==> src/rtl/clock_divider_pkg.sv <==
// clock_divider_pkg: shared divider width and type for the clock divider slice
package clock_divider_pkg;
   localparam int DIV_WIDTH = 32;
   typedef logic [DIV_WIDTH-1:0] div_t;
endpackage

==> src/rtl/clock_divider_counter.sv <==
// clock_divider_counter: half-period counter with a shadow divider register
//   clk_in   - input clock, rising edge
//   reset    - asynchronous active-low reset
//   divider  - requested half-period length (0 = disabled)
//   boundary - high during the last cycle of a half-period
//   next_div - divider value that the coming boundary edge will sample
module clock_divider_counter
   import clock_divider_pkg::*;
#(
   parameter int WIDTH = DIV_WIDTH
) (
   input  logic             clk_in,
   input  logic             reset,
   input  logic [WIDTH-1:0] divider,
   output logic             boundary,
   output logic [WIDTH-1:0] next_div
);
   logic [WIDTH-1:0] count;
   logic [WIDTH-1:0] active_div;
   // active_div-1 is only meaningful while running, so the compare is gated on it
   assign boundary = (active_div != '0) && (count == active_div - 1'b1);
   assign next_div = divider;
   always_ff @(posedge clk_in or negedge reset)
      if (!reset) begin
         count      <= '0;
         active_div <= '0;
      end else if (active_div == '0)
         active_div <= divider;
      else if (boundary) begin
         count      <= '0;
         active_div <= divider;
      end else
         count <= count + 1'b1;
endmodule

==> src/rtl/clock_divider.sv <==
// clock_divider: glitch-free 50%-duty programmable clock divider
//   clk_in  - input clock, rising edge
//   reset   - asynchronous active-low reset
//   divider - half-period length in clk_in cycles (0 = output disabled)
//   clk_out - divided clock, driven straight from a flop
module clock_divider
   import clock_divider_pkg::*;
#(
   parameter int WIDTH = DIV_WIDTH
) (
   input  logic             clk_in,
   input  logic             reset,
   input  logic [WIDTH-1:0] divider,
   output logic             clk_out
);
   logic             boundary;
   logic [WIDTH-1:0] next_div;
   clock_divider_counter #(.WIDTH(WIDTH)) u_counter (
      .clk_in   (clk_in),
      .reset    (reset),
      .divider  (divider),
      .boundary (boundary),
      .next_div (next_div)
   );
   // clk_out only moves on a boundary; a zero divider sampled there parks it low
   always_ff @(posedge clk_in or negedge reset)
      if (!reset)
         clk_out <= 1'b0;
      else if (boundary)
         clk_out <= (next_div != '0) & ~clk_out;
endmodule

==> config.mk <==
export PLATFORM = ihp-sg13g2
export DESIGN_NAME = clock_divider
export DESIGN_NICKNAME = d
export VERILOG_FILES = /design/src/rtl/clock_divider_pkg.sv /design/src/rtl/clock_divider_counter.sv /design/src/rtl/clock_divider.sv
export SDC_FILE = /design/constraint.sdc
export NUM_CORES = 1
export LEC_CHECK = 0
export ABC_AREA = 1
export BUFFER_PORTS_ARGS = -buffer_cell sg13g2_buf_2
export CELL_PAD_IN_SITES_DETAIL_PLACEMENT = 0
export CELL_PAD_IN_SITES_GLOBAL_PLACEMENT = 1
export CORE_ASPECT_RATIO = 1.75
export CORE_UTILIZATION = 30
export DETAILED_ROUTE_END_ITERATION = 7
export GPL_TIMING_DRIVEN = 0
export PLACE_DENSITY = 0.57
export SYNTH_ARGS = -nofsm -noshare
export SYNTH_HDL_FRONTEND = slang
export SYNTH_SLANG_ARGS = --single-unit
==> constraint.sdc <==
create_clock -name clk_in -period 7 [get_ports clk_in]
set_input_delay 1.4 -clock clk_in [delete_from_list [all_inputs] [get_ports clk_in]]
set_output_delay 1.4 -clock clk_in [all_outputs]
set_load 0.02 [all_outputs]
==> ihp-sg13g2_excerpts/config.mk <==
# Excerpt of ihp-sg13g2/config.mk
# A value set with ?= is a default, which the design's own settings replace.
export DONT_USE_CELLS += \
sg13g2_lgcp_1 \
sg13g2_sighold \
sg13g2_slgcp_1 \
sg13g2_dfrbp_2
export IO_PLACER_V ?= Metal2
export IO_PLACER_H ?= Metal3
export MIN_ROUTING_LAYER    ?= Metal2
export MAX_ROUTING_LAYER    ?= Metal5
==> ihp-sg13g2_excerpts/tech.lef <==
# Excerpt of ihp-sg13g2/lef/sg13g2_tech.lef
LAYER Metal1
  TYPE ROUTING ;
  DIRECTION HORIZONTAL ;
  PITCH 0.42 ;
  WIDTH 0.16 ;
END Metal1
LAYER Metal2
  TYPE ROUTING ;
  DIRECTION VERTICAL ;
  PITCH 0.48 ;
  WIDTH 0.20 ;
END Metal2
LAYER Metal3
  TYPE ROUTING ;
  DIRECTION HORIZONTAL ;
  PITCH 0.42 ;
  WIDTH 0.20 ;
END Metal3
LAYER Metal4
  TYPE ROUTING ;
  DIRECTION VERTICAL ;
  PITCH 0.48 ;
  WIDTH 0.20 ;
END Metal4
LAYER Metal5
  TYPE ROUTING ;
  DIRECTION HORIZONTAL ;
  PITCH 0.42 ;
  WIDTH 0.20 ;
END Metal5
# Excerpt of ihp-sg13g2/lef/sg13g2_stdcell.lef
SITE CoreSite
  CLASS CORE ;
  SIZE 0.48 BY 3.78 ;
END CoreSite
==> ihp-sg13g2_excerpts/setRC.tcl <==
# Excerpt of ihp-sg13g2/setRC.tcl
# Resistance in kohm and capacitance in pF, per um of wire. Final timing uses extracted values instead.
set_layer_rc -layer Metal2 -resistance 2.53519E-03 -capacitance 1.69121E-04
set_layer_rc -layer Metal3 -resistance 1.54329E-03 -capacitance 1.82832E-04
set_layer_rc -layer Metal4 -resistance 6.31424E-04 -capacitance 1.66454E-04
set_layer_rc -layer Metal5 -resistance 6.84051E-04 -capacitance 8.57431E-05
set_wire_rc -signal -resistance 2.07259E-03 -capacitance 1.73072E-04
set_wire_rc -clock -resistance 2.48603E-03 -capacitance 1.44812E-04
==> ihp-sg13g2_excerpts/cells.lib <==
/* An excerpt, not the whole library; the values are those that the flow read. Cells: for some kinds
   of gate, the type with the most instances after synthesis of the first run. Some cells of the
   worst setup path after layout of the first run are included. Delay tables are given for some arcs
   of that path, cut to the rows and columns near its slews and loads. Everything else is left out.
   */
/* ihp-sg13g2/lib/sg13g2_stdcell_typ_1p20V_25C.lib */
library (sg13g2_stdcell_typ_1p20V_25C) {
  delay_model : table_lookup;
  capacitive_load_unit (1,pf);
  leakage_power_unit : "1pW";
  time_unit : "1ns";
  voltage_unit : "1V";
  input_threshold_pct_fall : 50;
  input_threshold_pct_rise : 50;
  nom_temperature : 25;
  nom_voltage : 1.2;
  output_threshold_pct_fall : 50;
  output_threshold_pct_rise : 50;
  slew_lower_threshold_pct_fall : 20;
  slew_lower_threshold_pct_rise : 20;
  slew_upper_threshold_pct_fall : 80;
  slew_upper_threshold_pct_rise : 80;
  operating_conditions (sg13g2_stdcell_typ_1p20V_25C) {
    process : 1;
    temperature : 25;
    voltage : 1.2;
  }
  lu_table_template (TIMING_DELAY_7x7ds1) {
    variable_1 : input_net_transition;
    variable_2 : total_output_net_capacitance;
  }
  cell (sg13g2_buf_1) {
    area : 7.2576;
    pin (X) {
      direction : "output";
      function : "A";
      max_capacitance : 0.3;
      timing () {
        related_pin : "A";
        timing_sense : positive_unate;
        timing_type : combinational;
        cell_fall (TIMING_DELAY_7x7ds1) {
          index_1 ("0.0186, 0.0966");
          index_2 ("0.0234, 0.039, 0.0648, 0.108");
          values ( \
            "0.107891, 0.142774, 0.200168, 0.296146", \
            "0.142136, 0.177085, 0.234525, 0.330515" \
          );
        }
      }
    }
    pin (A) {
      direction : "input";
      capacitance : 0.00226339;
    }
  }
  cell (sg13g2_dfrbpq_1) {
    area : 48.9888;
    cell_leakage_power : 510.516;
    pin (Q) {
      direction : "output";
      function : "IQ";
      max_capacitance : 0.3;
      timing () {
        related_pin : "CLK";
        timing_sense : non_unate;
        timing_type : rising_edge;
        cell_fall (TIMING_DELAY_7x7ds1) {
          index_1 ("0.0186, 0.0966");
          index_2 ("0.001, 0.0234");
          values ( \
            "0.154285, 0.209118", \
            "0.191894, 0.246853" \
          );
        }
      }
    }
    pin (CLK) {
      direction : "input";
      capacitance : 0.00276968;
    }
    pin (D) {
      direction : "input";
      capacitance : 0.00141962;
    }
    pin (RESET_B) {
      direction : "input";
      capacitance : 0.00508666;
    }
    ff (IQ,IQN) {
      clear : "RESET_B'";
      clocked_on : "CLK";
      next_state : "D";
    }
  }
  cell (sg13g2_inv_1) {
    area : 5.4432;
    cell_leakage_power : 63.0032;
    pin (Y) {
      direction : "output";
      function : "!(A)";
      max_capacitance : 0.3;
    }
    pin (A) {
      direction : "input";
      capacitance : 0.00286745;
    }
  }
  cell (sg13g2_inv_2) {
    area : 7.2576;
    pin (Y) {
      direction : "output";
      function : "!(A)";
      max_capacitance : 0.6;
      timing () {
        related_pin : "A";
        timing_sense : negative_unate;
        timing_type : combinational;
        cell_rise (TIMING_DELAY_7x7ds1) {
          index_1 ("0.0186, 0.0966, 0.174, 0.3294");
          index_2 ("0.001, 0.0468");
          values ( \
            "0.0178818, 0.0843021", \
            "0.0336635, 0.126716", \
            "0.0413265, 0.160105", \
            "0.0504743, 0.212087" \
          );
        }
      }
    }
    pin (A) {
      direction : "input";
      capacitance : 0.00567488;
    }
  }
  cell (sg13g2_nand2_1) {
    area : 7.2576;
    cell_leakage_power : 81.2456;
    pin (Y) {
      direction : "output";
      function : "!(A*B)";
      max_capacitance : 0.3;
    }
    pin (A) {
      direction : "input";
      capacitance : 0.00288593;
    }
    pin (B) {
      direction : "input";
      capacitance : 0.00297812;
    }
  }
  cell (sg13g2_nand3_1) {
    area : 9.072;
    pin (Y) {
      direction : "output";
      function : "!(A*B*C)";
      max_capacitance : 0.3;
      timing () {
        related_pin : "B";
        timing_sense : negative_unate;
        timing_type : combinational;
        cell_fall (TIMING_DELAY_7x7ds1) {
          index_1 ("0.0186, 0.0966, 0.174");
          index_2 ("0.001, 0.0234");
          values ( \
            "0.0533148, 0.188643", \
            "0.0793009, 0.223065", \
            "0.0964369, 0.254611" \
          );
        }
      }
    }
    pin (A) {
      direction : "input";
      capacitance : 0.00287977;
    }
    pin (B) {
      direction : "input";
      capacitance : 0.00300949;
    }
    pin (C) {
      direction : "input";
      capacitance : 0.00297917;
    }
  }
  cell (sg13g2_nor2_1) {
    area : 7.2576;
    cell_leakage_power : 82.9235;
    pin (Y) {
      direction : "output";
      function : "!(A+B)";
      max_capacitance : 0.3;
      timing () {
        related_pin : "B";
        timing_sense : negative_unate;
        timing_type : combinational;
        cell_fall (TIMING_DELAY_7x7ds1) {
          index_1 ("0.0966, 0.174, 0.3294, 0.6408");
          index_2 ("0.001, 0.0234");
          values ( \
            "0.0431965, 0.119781", \
            "0.0545436, 0.154157", \
            "0.0688692, 0.205559", \
            "0.0873237, 0.280785" \
          );
        }
      }
    }
    pin (A) {
      direction : "input";
      capacitance : 0.00304068;
    }
    pin (B) {
      direction : "input";
      capacitance : 0.00291906;
    }
  }
  cell (sg13g2_o21ai_1) {
    area : 9.072;
    cell_leakage_power : 126.64;
    pin (Y) {
      direction : "output";
      function : "!((A1+A2)*B1)";
      max_capacitance : 0.3;
      timing () {
        related_pin : "A2";
        timing_sense : negative_unate;
        timing_type : combinational;
        cell_rise (TIMING_DELAY_7x7ds1) {
          index_1 ("0.0186, 0.0966, 0.174, 0.3294, 0.6408");
          index_2 ("0.001, 0.0234, 0.039");
          values ( \
            "0.0584838, 0.216364, 0.323736", \
            "0.0878974, 0.251992, 0.359716", \
            "0.108542, 0.286795, 0.394957", \
            "0.138326, 0.351492, 0.466028", \
            "0.182284, 0.454787, 0.590403" \
          );
        }
      }
    }
    pin (A1) {
      direction : "input";
      capacitance : 0.00337155;
    }
    pin (A2) {
      direction : "input";
      capacitance : 0.0033406;
    }
    pin (B1) {
      direction : "input";
      capacitance : 0.00320963;
    }
  }
}
# [Cells and area after synthesis of the first run, for the excerpt's cell types]
[synth_cell_usage] cell_type="nand2_1" count=117 area_um2=849.1
[synth_cell_usage] cell_type="inv_1" count=70 area_um2=381.0
[synth_cell_usage] cell_type="dfrbpq_1" count=65 area_um2=3184.3
[synth_cell_usage] cell_type="nor2_1" count=62 area_um2=450.0
[synth_cell_usage] cell_type="o21ai_1" count=45 area_um2=408.2
[synth_cell_usage] cell_type="nand3_1" count=24 area_um2=217.7
[synth_cell_usage] cell_type="buf_1" count=6 area_um2=43.5
[synth_cell_usage] cell_type="inv_2" count=2 area_um2=14.5
[synth_cell_usage] cell_type="types not in the excerpt (20)" count=173 area_um2=2006.7
[synth_cell_usage] cell_type="all cells" count=564 area_um2=7555.2

# [Worst setup path after layout of the first run, arc by arc]
# Loads are pin plus wire capacitance. Wire resistance can move a delay away from a plain table lookup.
[layout_path_start] kind="flip-flop to flip-flop" launch_clock_arrival_ns=0.2980
[layout_path_arcs] cell_type="dfrbpq_1" pins="CLK -> Q" edges="rise -> fall" input_wire_delay_ns=0.0000 in_slew_ns=0.0273 load_cap_pF=0.0204 arc_delay_ns=0.2057 t_out_ns=0.5038
[layout_path_arcs] cell_type="nor2_2" pins="A -> Y" edges="fall -> rise" input_wire_delay_ns=0.0003 in_slew_ns=0.0703 load_cap_pF=0.0167 arc_delay_ns=0.1051 t_out_ns=0.6092
[layout_path_arcs] cell_type="nand4_1" pins="A -> Y" edges="rise -> fall" input_wire_delay_ns=0.0001 in_slew_ns=0.0869 load_cap_pF=0.0105 arc_delay_ns=0.1588 t_out_ns=0.7681
[layout_path_arcs] cell_type="nor2_1" pins="B -> Y" edges="fall -> rise" input_wire_delay_ns=0.0001 in_slew_ns=0.1510 load_cap_pF=0.0069 arc_delay_ns=0.1089 t_out_ns=0.8771
[layout_path_arcs] cell_type="nand2b_2" pins="B -> Y" edges="rise -> fall" input_wire_delay_ns=0.0001 in_slew_ns=0.0927 load_cap_pF=0.0161 arc_delay_ns=0.0873 t_out_ns=0.9645
[layout_path_arcs] cell_type="nor2_2" pins="B -> Y" edges="fall -> rise" input_wire_delay_ns=0.0002 in_slew_ns=0.0692 load_cap_pF=0.0188 arc_delay_ns=0.1053 t_out_ns=1.0700
[layout_path_arcs] cell_type="nand2_2" pins="A -> Y" edges="rise -> fall" input_wire_delay_ns=0.0003 in_slew_ns=0.0984 load_cap_pF=0.0263 arc_delay_ns=0.1158 t_out_ns=1.1861
[layout_path_arcs] cell_type="nor2_2" pins="B -> Y" edges="fall -> rise" input_wire_delay_ns=0.0006 in_slew_ns=0.1043 load_cap_pF=0.0173 arc_delay_ns=0.1132 t_out_ns=1.2999
[layout_path_arcs] cell_type="nand2_1" pins="A -> Y" edges="rise -> fall" input_wire_delay_ns=0.0004 in_slew_ns=0.0980 load_cap_pF=0.0183 arc_delay_ns=0.1403 t_out_ns=1.4406
[layout_path_arcs] cell_type="inv_2" pins="A -> Y" edges="fall -> rise" input_wire_delay_ns=0.0002 in_slew_ns=0.1235 load_cap_pF=0.0182 arc_delay_ns=0.0744 t_out_ns=1.5152
[layout_path_arcs] cell_type="nand4_1" pins="A -> Y" edges="rise -> fall" input_wire_delay_ns=0.0002 in_slew_ns=0.0606 load_cap_pF=0.0197 arc_delay_ns=0.2238 t_out_ns=1.7393
[layout_path_arcs] cell_type="nor2b_2" pins="A -> Y" edges="fall -> rise" input_wire_delay_ns=0.0002 in_slew_ns=0.2457 load_cap_pF=0.0159 arc_delay_ns=0.1314 t_out_ns=1.8708
[layout_path_arcs] cell_type="nand2_2" pins="A -> Y" edges="rise -> fall" input_wire_delay_ns=0.0003 in_slew_ns=0.1125 load_cap_pF=0.0145 arc_delay_ns=0.0881 t_out_ns=1.9592
[layout_path_arcs] cell_type="nor2_2" pins="B -> Y" edges="fall -> rise" input_wire_delay_ns=0.0002 in_slew_ns=0.0672 load_cap_pF=0.0175 arc_delay_ns=0.1003 t_out_ns=2.0597
[layout_path_arcs] cell_type="nand2_2" pins="A -> Y" edges="rise -> fall" input_wire_delay_ns=0.0002 in_slew_ns=0.0932 load_cap_pF=0.0232 arc_delay_ns=0.1059 t_out_ns=2.1658
[layout_path_arcs] cell_type="o21ai_1" pins="A2 -> Y" edges="fall -> rise" input_wire_delay_ns=0.0002 in_slew_ns=0.0887 load_cap_pF=0.0144 arc_delay_ns=0.1827 t_out_ns=2.3487
[layout_path_arcs] cell_type="nand2b_1" pins="A_N -> Y" edges="rise -> rise" input_wire_delay_ns=0.0001 in_slew_ns=0.1750 load_cap_pF=0.0045 arc_delay_ns=0.1170 t_out_ns=2.4658
[layout_path_arcs] cell_type="nand3_1" pins="B -> Y" edges="rise -> fall" input_wire_delay_ns=0.0000 in_slew_ns=0.0358 load_cap_pF=0.0075 arc_delay_ns=0.0988 t_out_ns=2.5647
[layout_path_arcs] cell_type="nor3_2" pins="B -> Y" edges="fall -> rise" input_wire_delay_ns=0.0001 in_slew_ns=0.0883 load_cap_pF=0.0316 arc_delay_ns=0.2258 t_out_ns=2.7906
[layout_path_arcs] cell_type="nor2_1" pins="B -> Y" edges="rise -> fall" input_wire_delay_ns=0.0008 in_slew_ns=0.2324 load_cap_pF=0.0049 arc_delay_ns=0.0797 t_out_ns=2.8711
[layout_path_arcs] cell_type="buf_4" pins="A -> X" edges="fall -> fall" input_wire_delay_ns=0.0000 in_slew_ns=0.0650 load_cap_pF=0.0184 arc_delay_ns=0.0968 t_out_ns=2.9679
[layout_path_arcs] cell_type="buf_1" pins="A -> X" edges="fall -> fall" input_wire_delay_ns=0.0001 in_slew_ns=0.0296 load_cap_pF=0.0432 arc_delay_ns=0.1566 t_out_ns=3.1246
[layout_path_arcs] cell_type="buf_4" pins="A -> X" edges="fall -> fall" input_wire_delay_ns=0.0006 in_slew_ns=0.1384 load_cap_pF=0.0238 arc_delay_ns=0.1294 t_out_ns=3.2546
[layout_path_arcs] cell_type="buf_1" pins="A -> X" edges="fall -> fall" input_wire_delay_ns=0.0004 in_slew_ns=0.0359 load_cap_pF=0.0690 arc_delay_ns=0.2158 t_out_ns=3.4708
[layout_path_arcs] cell_type="o21ai_1" pins="A2 -> Y" edges="fall -> rise" input_wire_delay_ns=0.0012 in_slew_ns=0.2171 load_cap_pF=0.0024 arc_delay_ns=0.1284 t_out_ns=3.6003
[layout_capture] arrival_ns=3.6004 required_ns=7.1659 slack_ns=3.5655

==> impl_metrics.py, run 1 <==
metrics = {
    "clock_network": {
        "postCtsHoldBufs": 0,
        "cts_setup_buffers": 0,
        "cts.sinks": 65,
        "cts_buffers": 17,
        "clockBufferDepth": 2,
        "cts-root-buf": "buf_8",
        "clk_latency_ps": 300,
        "postCtsResizedCells": 0,
        "htree_levels": 4,
        "path_clk_slew_ps": 30,
        "cts_tree": "done",
    },
    "route": {
        "drtAntennaViolNets": 0,
        "drc": 0,
        "drtIter0Drc": 196,
        "avgViaCountPerCell": 5.864,
        "dr.pass1.iters": 4,
        "num_vias": 3835,
        "avgRoutedWirePerCell_um": 27.11,
        "routed_wl_um": 17730,
    },
    "run_status": {
        "failed_checks": "fanout limit",
        "status": "complete, but fails checks",
    },
    "finish": {
        "drive_gt1_share_pct": 12.23,
        "syn2layout_area_growth_pct": 17.39,
        "insertedDiodeCount": 0,
        "nets": 675,
        "fin_cells": 654,
    },
    "sta": {
        "worst_pin_slew_ps": 309.3,
        "finalSetupViolations": 0,
        "period_needed_ps": 3434,
        "fin_skew_ps": 13.56,
        "tns_ps": 0,
        "hold_violations": 0,
        "drv_slew": 0,
        "fmax_ghz": 0.2912,
        "fanout_violations": 1,
        "slew_headroom_pct": 87.66,
        "rsz0062_at_grt": "false",
        "finalCritPeriodShare_pct": 49.06,
    },
    "power": {
        "ir_drop_uv": 4323,
        "power_frac_comb_pct": 2.3,
        "p_clk_share_pct": 49.4,
        "p_total_uw": 1005,
        "intPower_uw": 841.0,
        "power_switching_uw": 162.8,
        "p_leak_uw": 1.029,
        "netSwitchingFraction_pct": 16.20,
        "p_per_area_nw_per_um2": 113.3,
        "seq_power_share_pct": 48.3,
    },
    "global_routing": {
        "antenna_found_initial": 0,
        "grt_pass1_vias": 3886,
        "track_usage_pct": 6.664,
        "grt_pass1_wl_um": 27470,
        "gr-total-overflow": 0,
        "grt_start_max_net_pins": 17,
    },
    "placement": {
        "io_buffers": 34,
        "place_inst": 622,
        "gp_congestion": 0.5114,
        "hpwl_um": 14550,
    },
    "setup_path": {
        "crit_chain": "nor2_2, nand4_1, nor2_1, nand2b_2, nor2_2, nand2_2, nor2_2, nand2_1, inv_2, nand4_1, nor2b_2, nand2_2, nor2_2, nand2_2, o21ai_1, nand2b_1, nand3_1, nor3_2, nor2_1, buf_4, buf_1, buf_4, buf_1, o21ai_1",
        "cpMostUsedCell": "nor2_2",
        "worstPathArrival_ps": 3600,
        "max_stage_delay_ps": 230,
        "path_max_fanout": 8,
        "cp_slowest_cell": "nor3_2",
        "end_kind": "flip-flop",
        "start_kind": "flip-flop",
        "setup.worst_path.class": "reg2reg",
        "rrSetupSlack_ps": 3570,
        "required_ps": 7170,
    },
    "synthesis": {
        "ys_seq_area_share_pct": 42.15,
        "synth_area_um2": 7555,
        "yosys_warnings": 1,
        "syn_inst": 564,
        "yosysTopAreaCell": "dfrbpq_1",
        "syn_nets": 598,
        "avgSynthCellArea_um2": 13.40,
        "yosys.area.top_type_share_pct": 42.15,
        "synthTopCellsByArea": "dfrbpq_1 (42%), nand2_1 (11%), xnor2_1 (7.3%)",
        "synthDistinctLibCells": 28,
        "synth-seq-cells": 65,
    },
    "floorplan": {
        "nWellTaps": 0,
        "rows": 55,
        "io_pins": 35,
        "core_area_um2": 24850,
        "die_y_um": 244.9,
        "initial_utilization_pct": 30.41,
        "fp.dieW_um": 155.0,
        "die-area_um2": 37950,
    },
    "flow_run": {
        "drv_cap": 0,
    },
    "min_path": {
        "hold_class": "reg2reg",
    },
}
logic make-up after synthesis:
group | Yosys count | share of synthesized area (%)
mux | 1 | 0.2402
simple gates | 296 | 33.00
compound gates | 72 | 8.694
buf+inv | 87 | 7.661
flops | 65 | 42.15
xor+xnor | 43 | 8.261
placed cells by master (no fill, tap or decap), types with 2 or more instances in the layout:
master and n:
a21oi_1 26, and2_1 19, buf_1 30, buf_16 16
buf_2 34, buf_4 8, buf_8 2, dfrbpq_1 65
inv_1 85, inv_2 2, nand2_1 117, nand2_2 4
nand2b_1 10, nand3_1 24, nand3b_1 3, nand4_1 15
nor2_1 62, nor2_2 4, nor2b_1 8, nor2b_2 2
nor3_1 10, nor3_2 7, nor4_1 9, o21ai_1 45
xnor2_1 38, xor2_1 5
metrics by stage:
stage	worst slack (ps)	hold WS [ps]	utilization, %	instance area [um^2]
finish	3566	312.3	35.69	8869
global route	3076	336.4	35.69	8869
CTS	3511	315.7	35.69	8869
detailed placement	3544	306.6	32.35	8038
global placement	3895	299.7	31.65	7864
floorplan	4607	277.4	-	7555
registers in the layout, indices dropped and copies added (netlist names):
register,flops
clk_out,1
u_counter.active_div,32
u_counter.count,32
cell usage after synthesis, drive strengths merged:
cell / instances
o21ai: 45
buf: 15
xnor2: 38
nor3: 17
nand2b: 11
dfrbpq: 65
a21oi: 26
xor2: 5
mux2: 1
nor4: 9
and2: 19
a21o: 1
nor2b: 10
nand2: 121
nand3: 24
inv: 72
nand3b: 3
nand4: 15
or2: 1
nor2: 66
final cells by class:
class | count | area (um^2)
Timing Repair Buffer | 58 | 482.6
Inverter | 72 | 395.5
Clock buffer | 17 | 749.3
Fill cell | 1694 | 15980
Clock inverter | 15 | 81.65
Buffer | 15 | 183.3
Sequential cell | 65 | 3184
Multi-Input combinational cell | 412 | 3792
worst max-delay path, delay by kind of cell (launching register included):
kind / cells / cell delay, ps
AO/OA/AOI/OAI: 2 / 310
buffers and inverters: 5 / 680
flip-flops: 1 / 210
AND/OR/NAND/NOR: 17 / 2130
routing by layer:
metal   global-route usage [%]  wire, um  vias up
Metal4                       0       817        0
Metal3                   9.166      6882       88
Metal5                       0         0        -
Metal1                       -         -     2027
Metal2                   18.43     10030     1720
power groups by stage:
stage / sequential [uW] / combinational, uW / clock, uW
after CTS: 485 / 24.0 / 506
after detailed placement: 489 / 23.9 / 0
after floorplan: 489 / 7.80 / 0
after global placement: 489 / 22.1 / 0
after global routing: 485 / 26.5 / 521
final: 485 / 23.5 / 496
path summary, 6_finish.rpt:
check	startpoint	endpoint	cells past startpoint
max	u_counter.active_div[1]	u_counter.active_div[8]	24
min	u_counter.active_div[28]	u_counter.active_div[28]	2
max reg2reg	u_counter.active_div[1]	u_counter.active_div[8]	24
min reg2reg	u_counter.active_div[28]	u_counter.active_div[28]	2
max in group asynchronous	reset	u_counter.count[31]	5
min in group asynchronous	reset	u_counter.count[21]	3
(Power assumes the default switching activity.)
==> run 2: changes to the inputs <==
==> constraint.sdc (replaced) <==
create_clock -name clk_in -period 3.19 [get_ports clk_in]
set_input_delay 0.638 -clock clk_in [delete_from_list [all_inputs] [get_ports clk_in]]
set_output_delay 0.638 -clock clk_in [all_outputs]
set_load 0.02 [all_outputs]
==> run 2 against run 1 <==
The flow still finishes with violations (fanout limit). Clock-buffer cell count did not move. Flip-flop and latch count is the same. Wire length increased by 1.9%. Die area stayed put. Clock skew shrank 3.5 ps. First-iteration DRC count down 7.7%. Critical path depth increased by 4. Global-route usage about the same. Worst hold slack got worse by 2.2 ps. Non-clock buffer count up 27. Clock power up 120%. Critical endpoint is now u_counter.active_div[4]. Largest cell class unchanged.
==> impl_metrics.py, run 2 (same netlist as run 1, synthesis figures left out) <==
metrics = {
    "route": {
        "dr.pass1.iters": 4,
        "drtAntennaViolNets": 0,
        "routed_wl_um": 18080,
        "wl_metal4_um": 553,
        "drtIter0Drc": 181,
        "num_vias": 3961,
        "avgRoutedWirePerCell_um": 26.54,
        "drc": 0,
        "wl_metal3_um": 7022,
        "avgViaCountPerCell": 5.816,
        "wl_metal2_um": 10500,
    },
    "finish": {
        "fin_cells": 681,
        "top_regs": "u_counter.active_div x32, u_counter.count x32, clk_out x1",
        "nets": 702,
        "layout_common_cells": "nand2_1 (116), inv_1 (85), dfrbpq_1 (64)",
        "multi_input_area_um2": 3818,
        "fillers": 1689,
        "stdcell_area_um2": 9215,
        "drive_gt1_share_pct": 14.83,
        "seq_area_um2": 3186,
        "insertedDiodeCount": 0,
        "syn2layout_area_growth_pct": 21.97,
        "final_common_cell": "nand2_1",
    },
    "floorplan": {
        "nWellTaps": 0,
        "fp.dieW_um": 155.0,
        "rows": 55,
        "die_y_um": 244.9,
        "io_pins": 35,
        "core_area_um2": 24850,
        "die-area_um2": 37950,
        "initial_utilization_pct": 30.41,
    },
    "setup_path": {
        "cpMostUsedCell": "nor2_1",
        "cp_slowest_cell": "dfrbpq_2",
        "path_delay_family": "simple AND/OR/NAND/NOR gates",
        "critPathLaunch": "u_counter.active_div[1]",
        "start_kind": "flip-flop",
        "setup.worst_path.class": "reg2reg",
        "path_max_fanout": 8,
        "r2r-start": "u_counter.active_div[1]",
        "max_stage_delay_ps": 200,
        "rrSetupSlack_ps": 280,
        "end_kind": "flip-flop",
        "required_ps": 3370,
        "critPathBufInv": 8,
        "worstPathArrival_ps": 3090,
    },
    "global_routing": {
        "antenna_found_initial": 0,
        "gr-total-overflow": 0,
        "grt_pass1_vias": 3914,
        "track_usage_pct": 6.685,
        "grt_start_max_net_pins": 17,
        "grt_pass1_wl_um": 27580,
    },
    "placement": {
        "preCtsSetupSlack_ps": -266.1,
        "hpwl_um": 14550,
        "gp_congestion": 0.5114,
        "place_inst": 622,
        "placed_cell_area_um2": 8038,
        "io_buffers": 34,
    },
    "clock_network": {
        "cts.sinks": 65,
        "clockBufferDepth": 2,
        "cts-root-buf": "buf_8",
        "clk_latency_ps": 300,
        "path_clk_slew_ps": 30,
        "cts_tree": "done",
        "cts_buffers": 17,
        "htree_levels": 4,
    },
    "sta": {
        "fanout_violations": 1,
        "hold_violations": 0,
        "fmax_ghz": 0.3437,
        "period_needed_ps": 2909,
        "tns_ps": 0,
        "slew_headroom_pct": 88.99,
        "worst_pin_slew_ps": 276.2,
        "fin_skew_ps": 10.05,
        "drv_slew": 0,
        "layout_setup_ws_ps": 280.9,
        "finalSetupViolations": 0,
        "finalCritPeriodShare_pct": 91.19,
        "holdWs_ps": 310.1,
    },
    "run_status": {
        "failed_checks": "fanout limit",
        "status": "complete, but fails checks",
    },
    "power": {
        "ir_drop_uv": 6329,
        "p_leak_uw": 1.010,
        "p_per_area_nw_per_um2": 239.7,
    },
    "flow_run": {
        "drv_cap": 0,
    },
    "min_path": {
        "hold_class": "reg2reg",
        "hp-start": "u_counter.active_div[28]",
    },
}
[run 2: cell count changes in the layout (fill, tap and decap cells not counted), sizes merged]
cell / previous run / this run
buf: 90 / 117
[run 2: final timing paths]
check	endpoint	cells after the start
max in group asynchronous	u_counter.count[31]	5
max reg2reg	u_counter.active_div[4]	28
min reg2reg	u_counter.active_div[28]	2
min	u_counter.active_div[28]	2
min in group asynchronous	u_counter.count[21]	3
max	u_counter.active_div[4]	28
[run 2: stage by stage]
stage                     total power, uW  utilization [%]
after floorplan                      1090                -
after global placement               1122            31.65
after detailed placement             1125            32.35
after CTS                            2229            35.95
after global routing                 2272            37.09
final                                2209            37.09
[run 2: routing by layer]
metal   global-route usage [%]  vias up  part of all wire [%]
Metal1                       -     2080                     -
Metal4                       0        0                   3.1
Metal3                   9.184       67                    39
Metal5                       0        -                     0
Metal2                   18.50     1814                    58
[run 2: tightest hold or removal path: stages (launching register included)]
cell	delay, ps
dfrbpq_1	190
nand2_1	50
o21ai_1	40
[run 2: area by class of cell]
type / count / share of cell area, %
Sequential cell: 65 / 34.57
Buffer: 15 / 2.028
Timing Repair Buffer: 85 / 8.663
Clock buffer: 17 / 8.132
Clock inverter: 15 / 0.8860
Multi-Input combinational cell: 412 / 41.43
Inverter: 72 / 4.292
[run 2: power breakdown]
part	total (uW)	switching [uW]	internal, uW
sequential	1060	2.58	1060
clock	1090	327	764
combinational	53.6	32.5	21.0
total	2210	362	1850
[run 2: repair_timing]
item                       in CTS  in global routing
setup endpoints to repair      42                 64
gates resized for setup         6                 29
pin swaps                       2                 14
hold buffers                    0                  0
setup buffers                   7                 20
gates cloned                    0                  0
==> run 3: changes to the inputs <==
--- a/config.mk
+++ b/config.mk
@@ -9,11 +9,11 @@
 export BUFFER_PORTS_ARGS = -buffer_cell sg13g2_buf_2
 export CELL_PAD_IN_SITES_DETAIL_PLACEMENT = 0
 export CELL_PAD_IN_SITES_GLOBAL_PLACEMENT = 1
-export CORE_ASPECT_RATIO = 1.75
-export CORE_UTILIZATION = 30
+export CORE_UTILIZATION = 23
 export DETAILED_ROUTE_END_ITERATION = 7
 export GPL_TIMING_DRIVEN = 0
-export PLACE_DENSITY = 0.57
+export PLACE_DENSITY = 0.46
 export SYNTH_ARGS = -nofsm -noshare
 export SYNTH_HDL_FRONTEND = slang
 export SYNTH_SLANG_ARGS = --single-unit
+export TNS_END_PERCENT = 5
==> run 3 against run 2 <==
The run still ends with fanout limit unresolved. Sequential share of layout area grew 0.40 points. Worst hold slack lost 12 ps. First-iteration DRC count shrank 34%. Clock-buffer cell count is the same. Non-clock buffer count shrank 7. Final area shrank 1.2%. Cell count shrank 1.0%. Register-to-register slack gained 50 ps. Worst setup slack gained 50 ps. Critical endpoint is now u_counter.count[19]. Largest power group unchanged.
==> impl_metrics.py, run 3 (same netlist as run 1, synthesis figures left out) <==
metrics = {
    "sta": {
        "finalCritPeriodShare_pct": 89.62,
        "fmax_ghz": 0.3498,
        "fin_skew_ps": 15.79,
        "rsz0062_at_grt": "false",
        "hold_violations": 0,
        "layout_setup_ws_ps": 331.3,
        "drv_slew": 0,
        "finalSetupViolations": 0,
        "slew_headroom_pct": 86.72,
        "period_needed_ps": 2859,
        "holdWs_ps": 297.9,
        "worst_pin_slew_ps": 332.9,
        "fanout_violations": 1,
    },
    "setup_path": {
        "setup.worst_path.class": "reg2reg",
        "critPathBufInv": 6,
        "path_max_fanout": 8,
        "cp_slowest_cell": "dfrbpq_1",
        "path_delay_family": "simple AND/OR/NAND/NOR gates",
        "required_ps": 3350,
        "rrSetupSlack_ps": 330,
        "end_kind": "flip-flop",
        "max_stage_delay_ps": 200,
        "worstPathArrival_ps": 3020,
        "start_kind": "flip-flop",
    },
    "placement": {
        "io_buffers": 34,
        "gp_congestion": 0.4884,
        "hpwl_um": 14550,
        "placed_cell_area_um2": 8038,
        "preCtsSetupSlack_ps": -245.7,
    },
    "floorplan": {
        "fp.dieW_um": 216.2,
        "nWellTaps": 0,
        "die_y_um": 216.2,
        "io_pins": 35,
        "core_area_um2": 32150,
        "initial_utilization_pct": 23.50,
        "rows": 47,
        "die-area_um2": 46760,
    },
    "power": {
        "p_total_uw": 2207,
        "ir_drop_uv": 12160,
        "p_leak_uw": 1.467,
        "p_per_area_nw_per_um2": 242.4,
    },
    "finish": {
        "final_common_cell": "nand2_1",
        "fillers": 2271,
        "drive_gt1_share_pct": 14.54,
        "fin_util_pct": 28.32,
        "stdcell_area_um2": 9105,
        "syn2layout_area_growth_pct": 20.51,
        "nets": 695,
        "top_regs": "u_counter.active_div x32, u_counter.count x32, clk_out x1",
        "layout_common_cells": "nand2_1 (114), inv_1 (84), dfrbpq_1 (65)",
        "insertedDiodeCount": 0,
    },
    "clock_network": {
        "clockBufferDepth": 2,
        "htree_levels": 4,
        "path_clk_slew_ps": 30,
        "cts.sinks": 65,
        "cts-root-buf": "buf_8",
        "clk_latency_ps": 310,
        "cts_tree": "done",
        "cts_buffers": 17,
    },
    "global_routing": {
        "metal2_usage_pct": 12.94,
        "grt_start_max_net_pins": 17,
        "grt_pass1_wl_um": 27260,
        "grt.busiest_layer": "Metal2",
        "grt_pass1_vias": 3980,
        "gr-total-overflow": 0,
        "use_metal4_pct": 0,
        "antenna_found_initial": 0,
        "track_usage_pct": 5.308,
        "use_metal3_pct": 8.720,
    },
    "route": {
        "avgViaCountPerCell": 5.631,
        "routed_wl_um": 17980,
        "drtIter0Drc": 119,
        "drc": 0,
        "dr.pass1.iters": 4,
        "avgRoutedWirePerCell_um": 26.68,
        "drtAntennaViolNets": 0,
        "num_vias": 3795,
    },
    "run_status": {
        "failed_checks": "fanout limit",
        "status": "complete, but fails checks",
    },
    "flow_run": {
        "drv_cap": 0,
    },
    "min_path": {
        "hold_class": "reg2reg",
    },
}
## run 3: cell types whose count changed in the layout (fill, tap and decap cells not counted), sizes merged
| cell | change |
|---|---|
| buf | -7 |
## run 3: power breakdown
part / internal [uW] / switching (uW)
sequential: 1060 / 2.58
combinational: 20.3 / 31.6
clock: 765 / 325
## run 3: per-layer routing
layer | wire length [um] | up-vias | part of all wire [%]
Metal1 | - | 2060 | -
Metal2 | 9682 | 1691 | 54
Metal3 | 8143 | 42 | 45
Metal4 | 153 | 2 | 0.85
Metal5 | 4 | - | 0.022
## run 3: worst paths after layout
path	start	endpoint	cells after the start
worst max-delay path	u_counter.active_div[1]	u_counter.count[19]	26
worst min-delay path	u_counter.active_div[25]	u_counter.active_div[25]	2
worst max register to register	u_counter.active_div[1]	u_counter.count[19]	26
worst min register to register	u_counter.active_div[25]	u_counter.active_div[25]	2
max in group asynchronous	reset	u_counter.active_div[19]	5
min in group asynchronous	reset	u_counter.count[8]	3
## run 3: area by class of cell
class                   instances  area (um^2)  share of cell area (%)
multi-input cells             412         3818                   41.93
clock inverters                15        81.65                  0.8968
inverters                      72        397.4                   4.364
plain buffers                  15        183.3                   2.013
flip-flops and latches         65         3184                   34.97
repair buffers                 78        691.3                   7.593
clock buffers                  17        749.3                   8.230
## run 3: stage by stage
step / std cells / TNS (ps)
floorplan: 564 / 0
global placement: 598 / 0
detailed placement: 622 / -6925
CTS: 656 / 0
global route: 674 / 0
finish: 674 / 0
## run 3: repair_timing
item                                    CTS  global route
cloned                                    0             0
endpoints found under the setup margin   34            56
pin swaps                                 1            13
hold buffers                              0             0
resized for setup                         7            16
setup buffers                             2            18
## run 3: worst register-to-register path: stages (launching register included)
cell and delay [ps]:
dfrbpq_1 200, nor2_2 90, nand4_1 170, nor2_1 110, nand2b_2 80, nor2_2 110
nand2_2 110, nor2_2 110, nand2_2 70, inv_2 50, nand4_1 120, buf_1 110
nor2b_2 80, nand2_2 80, nor2_2 110, nand2_2 90, o21ai_1 160, a21oi_1 100
nand2b_1 60, nor3_2 50, nor2_1 60, buf_4 100, buf_4 120, buf_4 120
buf_4 140, nand2_1 70, o21ai_1 50
